===== src/rtl/tt_um_ternary_mvm_stream.sv =====
// Streaming ternary matrix-vector multiplier: LANES signed inputs per beat, per-column accumulation, then one result per column.
// Optional build macro TERNARY_MVM_SATURATE_EN makes narrow() clamp instead of wrapping.
module tt_um_ternary_mvm_stream #(
    parameter int IN_LEN    = 16,
    parameter int OUT_LEN   = 8,
    parameter int BIT_WIDTH = 8,
    parameter int LANES     = 2,
    parameter int ACC_WIDTH = 12
) (
    input  logic                              clk,
    input  logic                              rst,
    input  logic                              start,
    input  logic [$clog2(IN_LEN):0]           cfg_rows,
    input  logic [$clog2(OUT_LEN):0]          cfg_cols,
    input  logic [2*IN_LEN*OUT_LEN-1:0]       W,
    input  logic                              in_valid,
    output logic                              in_ready,
    input  logic [LANES*BIT_WIDTH-1:0]        in_data,
    output logic                              out_valid,
    input  logic                              out_ready,
    output logic [BIT_WIDTH-1:0]              out_data,
    output logic                              out_last,
    output logic                              busy
);

    localparam int ROW_W  = $clog2(IN_LEN) + 1;
    localparam int COL_W  = $clog2(OUT_LEN) + 1;
    localparam int BEATS  = IN_LEN / LANES;
    localparam int BEAT_W = 2 * LANES * OUT_LEN;

    typedef enum logic [1:0] {IDLE, ACCUM, DRAIN} state_t;

    state_t                      state, state_next;
    logic [ROW_W-1:0]            row, rows_lat, rows_clamped;
    logic [COL_W-1:0]            col, cols_lat, cols_clamped;
    logic signed [ACC_WIDTH-1:0] acc      [OUT_LEN];
    logic signed [ACC_WIDTH-1:0] acc_next [OUT_LEN];
    logic signed [ACC_WIDTH-1:0] acc_sel;
    logic [BEAT_W-1:0]           beat_w;
    logic                        last_beat, last_col;

    // Operand is widened before negation so the most negative input negates exactly.
    function automatic logic signed [ACC_WIDTH-1:0] tern_mul(input logic [1:0] code,
                                                             input logic signed [BIT_WIDTH-1:0] x);
        logic signed [ACC_WIDTH-1:0] ext;
        ext = ACC_WIDTH'(x);
        case (code)
            2'b01:   tern_mul = ext;
            2'b11:   tern_mul = -ext;
            default: tern_mul = '0;
        endcase
    endfunction

`ifdef TERNARY_MVM_SATURATE_EN
    localparam logic signed [ACC_WIDTH-1:0] SAT_HI = ACC_WIDTH'((2 ** (BIT_WIDTH - 1)) - 1);
    localparam logic signed [ACC_WIDTH-1:0] SAT_LO = ACC_WIDTH'(-(2 ** (BIT_WIDTH - 1)));

    function automatic logic [BIT_WIDTH-1:0] narrow(input logic signed [ACC_WIDTH-1:0] a);
        if (a > SAT_HI)
            narrow = BIT_WIDTH'(SAT_HI);
        else if (a < SAT_LO)
            narrow = BIT_WIDTH'(SAT_LO);
        else
            narrow = BIT_WIDTH'(a);
    endfunction
`else
    function automatic logic [BIT_WIDTH-1:0] narrow(input logic signed [ACC_WIDTH-1:0] a);
        narrow = BIT_WIDTH'(a);
    endfunction
`endif

    // Job configuration is normalised once at start so the datapath never sees odd row counts.
    always_comb begin
        rows_clamped = cfg_rows;
        if (cfg_rows == '0 || cfg_rows > ROW_W'(IN_LEN))
            rows_clamped = ROW_W'(IN_LEN);
        rows_clamped = rows_clamped - (rows_clamped % ROW_W'(LANES));
        if (rows_clamped == '0)
            rows_clamped = ROW_W'(LANES);
        cols_clamped = cfg_cols;
        if (cfg_cols == '0 || cfg_cols > COL_W'(OUT_LEN))
            cols_clamped = COL_W'(OUT_LEN);
    end

    assign last_beat = (row + ROW_W'(LANES)) == rows_lat;
    assign last_col  = col == (cols_lat - COL_W'(1));

    // Row pointer is always beat-aligned, so only BEATS weight slices can ever be selected.
    always_comb begin
        beat_w = '0;
        for (int b = 0; b < BEATS; b++) begin
            if (row == ROW_W'(b * LANES))
                beat_w = W[b*BEAT_W +: BEAT_W];
        end
    end

    always_comb begin
        for (int c = 0; c < OUT_LEN; c++) begin
            logic signed [ACC_WIDTH-1:0] sum;
            sum = acc[c];
            if (COL_W'(c) < cols_lat) begin
                for (int k = 0; k < LANES; k++)
                    sum = sum + tern_mul(beat_w[2*(k*OUT_LEN+c) +: 2],
                                         in_data[k*BIT_WIDTH +: BIT_WIDTH]);
            end
            acc_next[c] = sum;
        end
    end

    always_comb begin
        acc_sel = '0;
        for (int c = 0; c < OUT_LEN; c++) begin
            if (col == COL_W'(c))
                acc_sel = acc[c];
        end
    end

    always_ff @(posedge clk) begin
        if (rst)
            state <= IDLE;
        else
            state <= state_next;
    end

    always_comb begin
        state_next = state;
        case (state)
            IDLE:    if (start) state_next = ACCUM;
            ACCUM:   if (in_valid && last_beat) state_next = DRAIN;
            DRAIN:   if (out_ready && last_col) state_next = IDLE;
            default: state_next = IDLE;
        endcase
    end

    always_ff @(posedge clk) begin
        if (rst) begin
            row      <= '0;
            col      <= '0;
            rows_lat <= '0;
            cols_lat <= '0;
            for (int c = 0; c < OUT_LEN; c++)
                acc[c] <= '0;
        end else begin
            case (state)
                IDLE: begin
                    if (start) begin
                        rows_lat <= rows_clamped;
                        cols_lat <= cols_clamped;
                        row      <= '0;
                        col      <= '0;
                        for (int c = 0; c < OUT_LEN; c++)
                            acc[c] <= '0;
                    end
                end
                ACCUM: begin
                    if (in_valid) begin
                        for (int c = 0; c < OUT_LEN; c++)
                            acc[c] <= acc_next[c];
                        row <= row + ROW_W'(LANES);
                        if (last_beat)
                            col <= '0;
                    end
                end
                DRAIN: begin
                    if (out_ready)
                        col <= col + COL_W'(1);
                end
                default: ;
            endcase
        end
    end

    assign in_ready  = state == ACCUM;
    assign out_valid = state == DRAIN;
    assign busy      = state != IDLE;
    assign out_data  = (state == DRAIN) ? narrow(acc_sel) : '0;
    assign out_last  = (state == DRAIN) && last_col;

endmodule


===== config.mk =====
export PLATFORM = ihp-sg13g2
export DESIGN_NAME = tt_um_ternary_mvm_stream
export DESIGN_NICKNAME = d
export VERILOG_FILES = /design/src/rtl/tt_um_ternary_mvm_stream.sv
export SDC_FILE = /design/constraint.sdc
export NUM_CORES = 1
export LEC_CHECK = 0
export ABC_CLOCK_PERIOD_IN_PS = 3970
export BUFFER_PORTS_ARGS = -buffer_cell sg13g2_buf_2
export CAP_MARGIN = 5
export CORE_ASPECT_RATIO = 1.25
export CORE_MARGIN = 20
export CORE_UTILIZATION = 50
export CTS_BUF_LIST = sg13g2_buf_4
export CTS_CLUSTER_SIZE = 4
export DETAILED_ROUTE_END_ITERATION = 10
export PLACE_DENSITY = 0.71
export SYNTH_ARGS = -nofsm -noshare
export SYNTH_HDL_FRONTEND = slang
export SYNTH_SLANG_ARGS = --single-unit

===== constraint.sdc =====
create_clock -name clk -period 3.97 [get_ports clk]
set_clock_uncertainty 0.1 [all_clocks]
set_input_delay 0.794 -clock clk [delete_from_list [all_inputs] [get_ports clk]]
set_output_delay 0.794 -clock clk [all_outputs]
set_load 0.005 [all_outputs]

==> results of run 1 <==
==> cell type report <==
type | instances | area, µm² | area share (%)
timing repair buffer | 455 | 3880 | 13.3
inverter | 76 | 426 | 1.46
tie | 82 | 595 | 2.03
clock inverter | 14 | 76.2 | 0.261
clock buffer | 17 | 247 | 0.844
multi-input combinational | 1828 | 20000 | 68.4
sequential | 82 | 4020 | 13.7
==> cells in the mapped netlist (49+ instances only) <==
cell and n:
sg13g2_nor2_1 264, sg13g2_nand2_1 205, sg13g2_xnor2_1 204, sg13g2_o21ai_1 170, sg13g2_buf_1 161, sg13g2_a21oi_1 127, sg13g2_mux2_1 96, sg13g2_dfrbpq_1 82
sg13g2_and2_1 77, sg13g2_nand3_1 74, sg13g2_a21o_1 73, sg13g2_nor3_1 73, sg13g2_inv_1 71, sg13g2_buf_2 65, sg13g2_xor2_1 63, sg13g2_a22oi_1 58
sg13g2_nand2b_1 53, sg13g2_nor2b_1 49
==> worst min-delay path, cell delays in order, from the launching register on <==
cell and delay, ns:
sg13g2_dfrbpq_1 0.19, sg13g2_nand2_1 0.04, sg13g2_o21ai_1 0.05
==> power by group <==
part	switching (µW)	internal (µW)
Clock	247	168
Combinational	687	515
Sequential	23.0	1140
==> cells by family (layout without fill, tap and decap cells) <==
family / after synthesis / count (layout) / share of synthesized area, %
muxes: 126 / 126 / 10.6
buffers and inverters: 349 / 562 / 11.9
AOI/OAI and AO/OA: 471 / 471 / 17.9
other: 1 / 82 / 0.0266
DFF: 82 / 82 / 14.7
and+or+nand+nor: 964 / 964 / 30.7
xor gates and xnor gates: 267 / 267 / 14.2
==> timing repair <==
item	in CTS	in global routing
hold endpoints to repair	0	0
endpoints found under the setup margin	0	3
setup buffers	0	4
==> flip-flops by register name, summed over array words and instances, names as in the netlist <==
| signal | flops |
|---|---|
| acc | 64 |
| row | 4 |
| state | 2 |
| cols_lat | 4 |
| rows_lat | 4 |
| col | 4 |
==> per-stage QoR <==
step / setup WS, ns / instance area (µm²)
2_1_floorplan: 0.696 / 27800
3_3_place_gp: 0.250 / 28900
3_5_place_dp: 0.156 / 28900
4_1_cts: 0.138 / 29200
5_1_grt: 0.0132 / 29200
6_report: 0.204 / 29200
==> worst max-delay path by stage <==
stage	from	to	slack [ns]	cells past startpoint
2_1_floorplan	in_data[9]	acc[1][31]	0.70	20
3_3_place_gp	in_data[2]	acc[0][7]	0.25	17
3_5_place_dp	row[2]	acc[0][19]	0.16	18
4_1_cts	row[2]	acc[0][19]	0.14	18
5_1_grt	row[1]	acc[1][43]	0.01	17
6_report	row[1]	acc[1][43]	0.20	17
==> metal layers <==
| layer | wire, µm | GRT usage [%] | share of wire (%) |
|---|---|---|---|
| Metal2 | 36300 | 33.9 | 45 |
| Metal3 | 35500 | 21.7 | 44 |
| Metal4 | 8670 | 1.36 | 11 |
| Metal5 | 80 | 0 | 0.099 |
==> flow_summary.json, run 1 <==
{
  "outcome": "finished with violations",
  "failing_checks": "max-fanout violations",
  "timing.slew.headroom_pct": 76.3,
  "filler_cell_count": 3228,
  "syn-mean-instance-area_um2": 12.1,
  "postLayoutCoreUtil_pct": 54.6,
  "antenna-diode-count": 0,
  "post-route-period-util_pct": 94.9,
  "hold_buf_cts": 0,
  "cts_made_buffers": 17,
  "worstSkewPairLatency_ns": 0.32,
  "mostFrequentLayoutCell": "sg13g2_buf_2",
  "num_rows": 68,
  "ff2ff_path_depth": 17,
  "port-buffer-count": 297,
  "synth.yosys.warnings": 1,
  "die_area_um2": 74900,
  "final-instance-count-excl-fill": 2554,
  "worstPathCellList": "buf_2 -> buf_1 -> mux4_1 -> a22oi_1 -> or3_1 -> nand4_1 -> nor4_1 -> xnor2_1 -> o21ai_1 -> nand4_1 -> nand3_1 -> a221oi_1 -> nor4_2 -> mux2_1 -> and2_1 -> and3_1 -> or3_1",
  "dieHeight_um": 301,
  "synth_cell_type_count": 40,
  "share_of_yosys_cell_area_claimed_by_the_top_area_cell_type_pct": 14.7,
  "synth_seq_cells": 82,
  "cp.buffers_inverters": 2,
  "wl_per_cell_um": 31.5,
  "synth_area_leader_cell": "sg13g2_dfrbpq_1",
  "hold-path-endpoint": "acc[1][26]",
  "post_synth_inst_count": 2260,
  "holdCritStartpoint": "acc[1][26]",
  "timing.final.max_slew_violations": 0,
  "finalSetupTns_ns": 0,
  "power.density_cell_area_nw_per_um2": 95.1,
  "drc": 0,
  "n_tap_cell": 0,
  "max_freq_ghz": 0.266,
  "crit_path_top_delay_cell": "sg13g2_dfrbpq_1",
  "vias": 17100,
  "max_stage_delay_ns": 0.32,
  "worst_tran_pin_value_ns": 0.595,
  "layout_min_cycle_time_ns": 3.77,
  "overall_power_after_layout_uw": 2780,
  "top_level_ports": 298,
  "postSynth.topFlopCell": "sg13g2_dfrbpq_1",
  "postcts_resize_cnt": 0,
  "cp_max_fo": 8,
  "synth_top_cells_by_area": "sg13g2_dfrbpq_1 (15%), sg13g2_xnor2_1 (11%), sg13g2_nor2_1 (7.0%)",
  "cap_violations": 0,
  "cts_tree": "done",
  "dr.pass1.iters": 5,
  "dp.final_hpwl_um": 69400,
  "number_of_global_route_vias_before_repair": 15900,
  "dp.cells": 2519,
  "placeableCoreArea_um2": 53500,
  "cts_num_sinks": 82,
  "grtUsageTotal_pct": 13.9,
  "finalHoldViolCount": 0,
  "setup_viol": 0,
  "cp_data_required_time_ns": 4.06,
  "maximum_number_of_pins_on_one_net_before_global_route_repair": 17,
  "seq_area_frac_synth_pct": 14.7,
  "layout-drive-gt1-share_pct": 13.7,
  "hold_path_cells": 2,
  "overflow": 0,
  "ant_nets": 0,
  "layout_stage_area_growth_over_the_synthesis_result_pct": 7.29,
  "dr.first_iter.drc_count": 1453,
  "ctsHtreeMaxLevel": 4,
  "critical-path-top-delay-family": "simple AND/OR/NAND/NOR gates",
  "data_arrival_time_at_the_worst_slack_endpoint_ns": 3.86,
  "grt_setup_unrepaired": "false",
  "holdCritPathClass": "reg2reg",
  "layout_common_cells": "sg13g2_buf_2 (305), sg13g2_nor2_1 (264), sg13g2_nand2_1 (205)",
  "cts.clk_slew.worst_paths_ns": 0.06,
  "rr_endpoint": "acc[1][43]",
  "grt_antenna_before_repair": 0,
  "cellLeakagePower_uw": 1.63,
  "die_w_um": 249,
  "cp-start-kind": "flip-flop",
  "whs_ns": 0.208,
  "grt_first_pass_wirelength_um": 116000,
  "buffer_type_at_the_clock_tree_root": "sg13g2_buf_4",
  "pins_over_their_fanout_limit": 1,
  "setup.worst_path.end_class": "flip-flop",
  "cts.path.max_buffers": 2,
  "initial_utilization_pct": 50.9,
  "globalplace.congestion": 0.689,
  "final_nets": 2828,
  "rr_startpoint": "row[1]",
  "drt-total-wl_um": 80600,
  "vias_per_cell": 6.70,
  "mappedNetlistArea_um2": 27300,
  "crit_type": "reg2reg",
  "worst_ir_drop_vdd_uv": 2020,
  "r2r_slack_ns": 0.20
}
Power figures use the tool's default switching activity.
==> run 2, diff against run 1 <==
--- a/config.mk
+++ b/config.mk
@@ -5,6 +5,7 @@
 export SDC_FILE = /design/constraint.sdc
 export NUM_CORES = 1
 export LEC_CHECK = 0
+export ABC_AREA = 1
 export ABC_CLOCK_PERIOD_IN_PS = 3970
 export BUFFER_PORTS_ARGS = -buffer_cell sg13g2_buf_2
 export CAP_MARGIN = 5
@@ -14,7 +15,8 @@
 export CTS_BUF_LIST = sg13g2_buf_4
 export CTS_CLUSTER_SIZE = 4
 export DETAILED_ROUTE_END_ITERATION = 10
-export PLACE_DENSITY = 0.71
+export MAX_ROUTING_LAYER = Metal4
+export PLACE_DENSITY = 0.73
 export SYNTH_ARGS = -nofsm -noshare
 export SYNTH_HDL_FRONTEND = slang
 export SYNTH_SLANG_ARGS = --single-unit
==> flow_summary.json, run 2 <==
{
  "layout-drive-gt1-share_pct": 22.5,
  "drt-total-wl_um": 72000,
  "cp_max_fo": 8,
  "cts_num_sinks": 82,
  "synth.yosys.warnings": 1,
  "wl_metal3_um": 32700,
  "share_of_yosys_cell_area_claimed_by_the_top_area_cell_type_pct": 17.7,
  "dp_worst_setup_slack_ns": 0.626,
  "largest_register": "acc",
  "outcome": "finished with violations",
  "postcts_resize_cnt": 0,
  "initial_utilization_pct": 50.9,
  "die_area_um2": 64100,
  "filler_cell_count": 2856,
  "top_level_ports": 298,
  "final_nets": 2742,
  "dp.cells": 2437,
  "syn-mean-instance-area_um2": 10.8,
  "drc": 0,
  "cts.path.max_buffers": 2,
  "synth_cell_type_count": 35,
  "cts_setup_buffers": 0,
  "cts.clk_slew.worst_paths_ns": 0.05,
  "placeableCoreArea_um2": 44500,
  "vias_per_cell": 6.13,
  "post_synth_inst_count": 2101,
  "crit_type": "reg2reg",
  "wl_metal4_um": 9220,
  "layout_min_cycle_time_ns": 3.32,
  "hold_buf_cts": 0,
  "mappedNetlistArea_um2": 22700,
  "setup.worst_path.end_class": "flip-flop",
  "post-route-period-util_pct": 83.7,
  "dp.final_hpwl_um": 60700,
  "grt_first_pass_wirelength_um": 104000,
  "summed_area_of_non_filler_cells_in_the_final_layout_um2": 25000,
  "seq_area_frac_synth_pct": 17.7,
  "layout_stage_area_growth_over_the_synthesis_result_pct": 10.1,
  "number_of_global_route_vias_before_repair": 14200,
  "port-buffer-count": 297,
  "worstSkewPairLatency_ns": 0.33,
  "grtUsageTotal_pct": 20.3,
  "num_rows": 62,
  "synth_top_cells_by_area": "sg13g2_dfrbpq_1 (18%), sg13g2_nand2_1 (14%), sg13g2_o21ai_1 (9.4%)",
  "die_w_um": 230,
  "cp-start-kind": "flip-flop",
  "finalHoldViolCount": 0,
  "dr.pass1.iters": 7,
  "ant_nets": 0,
  "pins_over_their_fanout_limit": 1,
  "max_freq_ghz": 0.301,
  "globalplace.congestion": 0.896,
  "postSynth.topFlopCell": "sg13g2_dfrbpq_1",
  "whs_ns": 0.193,
  "maximum_number_of_pins_on_one_net_before_global_route_repair": 17,
  "data_arrival_time_at_the_worst_slack_endpoint_ns": 3.43,
  "cts_tree": "done",
  "synth.cells.most_frequent": "sg13g2_nand2_1 (427), sg13g2_inv_1 (245), sg13g2_o21ai_1 (236), sg13g2_nand2_2 (167), sg13g2_nor2_1 (167)",
  "setup_viol": 0,
  "vias": 15100,
  "cts_made_buffers": 17,
  "timing.final.max_slew_violations": 0,
  "placed_area_um2": 24600,
  "cellLeakagePower_uw": 1.29,
  "holdCritPathClass": "reg2reg",
  "final-instance-count-excl-fill": 2468,
  "failing_checks": "max-fanout violations",
  "dieHeight_um": 278,
  "wl_per_cell_um": 29.2,
  "antenna-diode-count": 0,
  "timing.slew.headroom_pct": 72.6,
  "buffer_type_at_the_clock_tree_root": "sg13g2_buf_4",
  "n_tap_cell": 0,
  "cap_violations": 0,
  "largest_register_ffs": 64,
  "grt_setup_unrepaired": "false",
  "worst_ir_drop_vdd_uv": 6390,
  "synth.most_common_cell": "sg13g2_nand2_1",
  "cp_data_required_time_ns": 4.08,
  "ctsHtreeMaxLevel": 4,
  "power.density_cell_area_nw_per_um2": 137,
  "synth_seq_cells": 82,
  "metal2_length_um": 30100,
  "synth_area_leader_cell": "sg13g2_dfrbpq_1",
  "mostFrequentLayoutCell": "sg13g2_nand2_1",
  "layout_common_cells": "sg13g2_nand2_1 (427), sg13g2_buf_2 (297), sg13g2_inv_1 (259)",
  "overflow": 0,
  "grt_antenna_before_repair": 0,
  "finalSetupTns_ns": 0,
  "layout_setup_ws_ns": 0.649,
  "dr.first_iter.drc_count": 1207,
  "worst_tran_pin_value_ns": 0.688
}
==> run 2: changes by cell type after synthesis, sizes merged, moves of 38 or more <==
cell | previous run | this run
a21o | 73 | 12
a21oi | 132 | 94
and2 | 77 | 28
buf | 273 | 111
inv | 76 | 267
mux2 | 96 | 0
nand2 | 206 | 594
nand3 | 74 | 119
nor2 | 268 | 201
nor3 | 74 | 24
o21ai | 170 | 236
xnor2 | 204 | 78
==> run 2: metal layers <==
metal / up-vias / global-route usage [%] / share of wire [%]
Metal1: 7382 / - / -
Metal2: 6802 / 33.9 / 42
Metal3: 940 / 23.1 / 45
Metal4: 0 / 3.00 / 13
Metal5: - / - / 0
==> run 2: cell type report <==
cell class                      count  area (µm²)  area share [%]
Timing Repair Buffer              366        3200            12.8
Clock inverter                     14        76.2           0.305
Inverter                          267        1540            6.16
Tie cell                           82         595            2.38
Sequential cell                    82        4020            16.1
Clock buffer                       17         247           0.989
Multi-Input combinational cell   1640       15300            61.3
==> run 2: path summary, 6_finish.rpt <==
check | startpoint | to | slack [ns] | depth (start not counted)
worst min-delay path | acc[0][0] | acc[0][0] | 0.19 | 2
worst max register to register | row[1] | acc[1][19] | 0.65 | 25
worst max-delay path | row[1] | acc[1][19] | 0.65 | 25
worst min register to register | acc[0][0] | acc[0][0] | 0.19 | 2
==> run 2: power breakdown <==
part | total [µW] | internal [µW] | switching [µW]
combinational | 1720 | 622 | 1090
clock | 408 | 167 | 239
sequential | 1290 | 1230 | 62.3
total | 3410 | 2010 | 1400
==> run 2: kinds of logic after synthesis <==
family | share of synthesized area [%]
AND/OR/NAND/NOR | 40.6
AO/OA/AOI/OAI | 18.1
buffers and inverters | 14.8
XOR/XNOR | 8.71
flip-flops | 17.7
other | 0.0320
==> run 2: metrics by stage <==
stage          total power [µW]  util (%)
2_1_floorplan              2620         -
3_3_place_gp               2930      55.3
3_5_place_dp               2980      55.3
4_1_cts                    3380      56.0
5_1_grt                    3610      56.0
6_report                   3410      56.0
==> run 2: critical path: stages (launching register included) <==
cell	delay, ns
sg13g2_dfrbpq_1	0.29
sg13g2_buf_1	0.21
sg13g2_nor2_2	0.15
sg13g2_nand2_2	0.12
sg13g2_buf_1	0.22
sg13g2_buf_1	0.25
sg13g2_o21ai_1	0.10
sg13g2_nor2_1	0.21
sg13g2_nand2_2	0.17
sg13g2_nand2_2	0.07
sg13g2_xor2_1	0.18
sg13g2_a21oi_1	0.10
sg13g2_inv_1	0.06
sg13g2_nand3_1	0.19
sg13g2_o21ai_1	0.20
sg13g2_nand2_2	0.09
sg13g2_nand2_2	0.05
sg13g2_nand2_2	0.06
sg13g2_nand2_2	0.05
sg13g2_nand2_2	0.06
sg13g2_nand2_2	0.04
sg13g2_nand2_2	0.06
sg13g2_nand2_1	0.06
sg13g2_nand2b_2	0.05
sg13g2_nand3_1	0.05
sg13g2_nand2_2	0.05
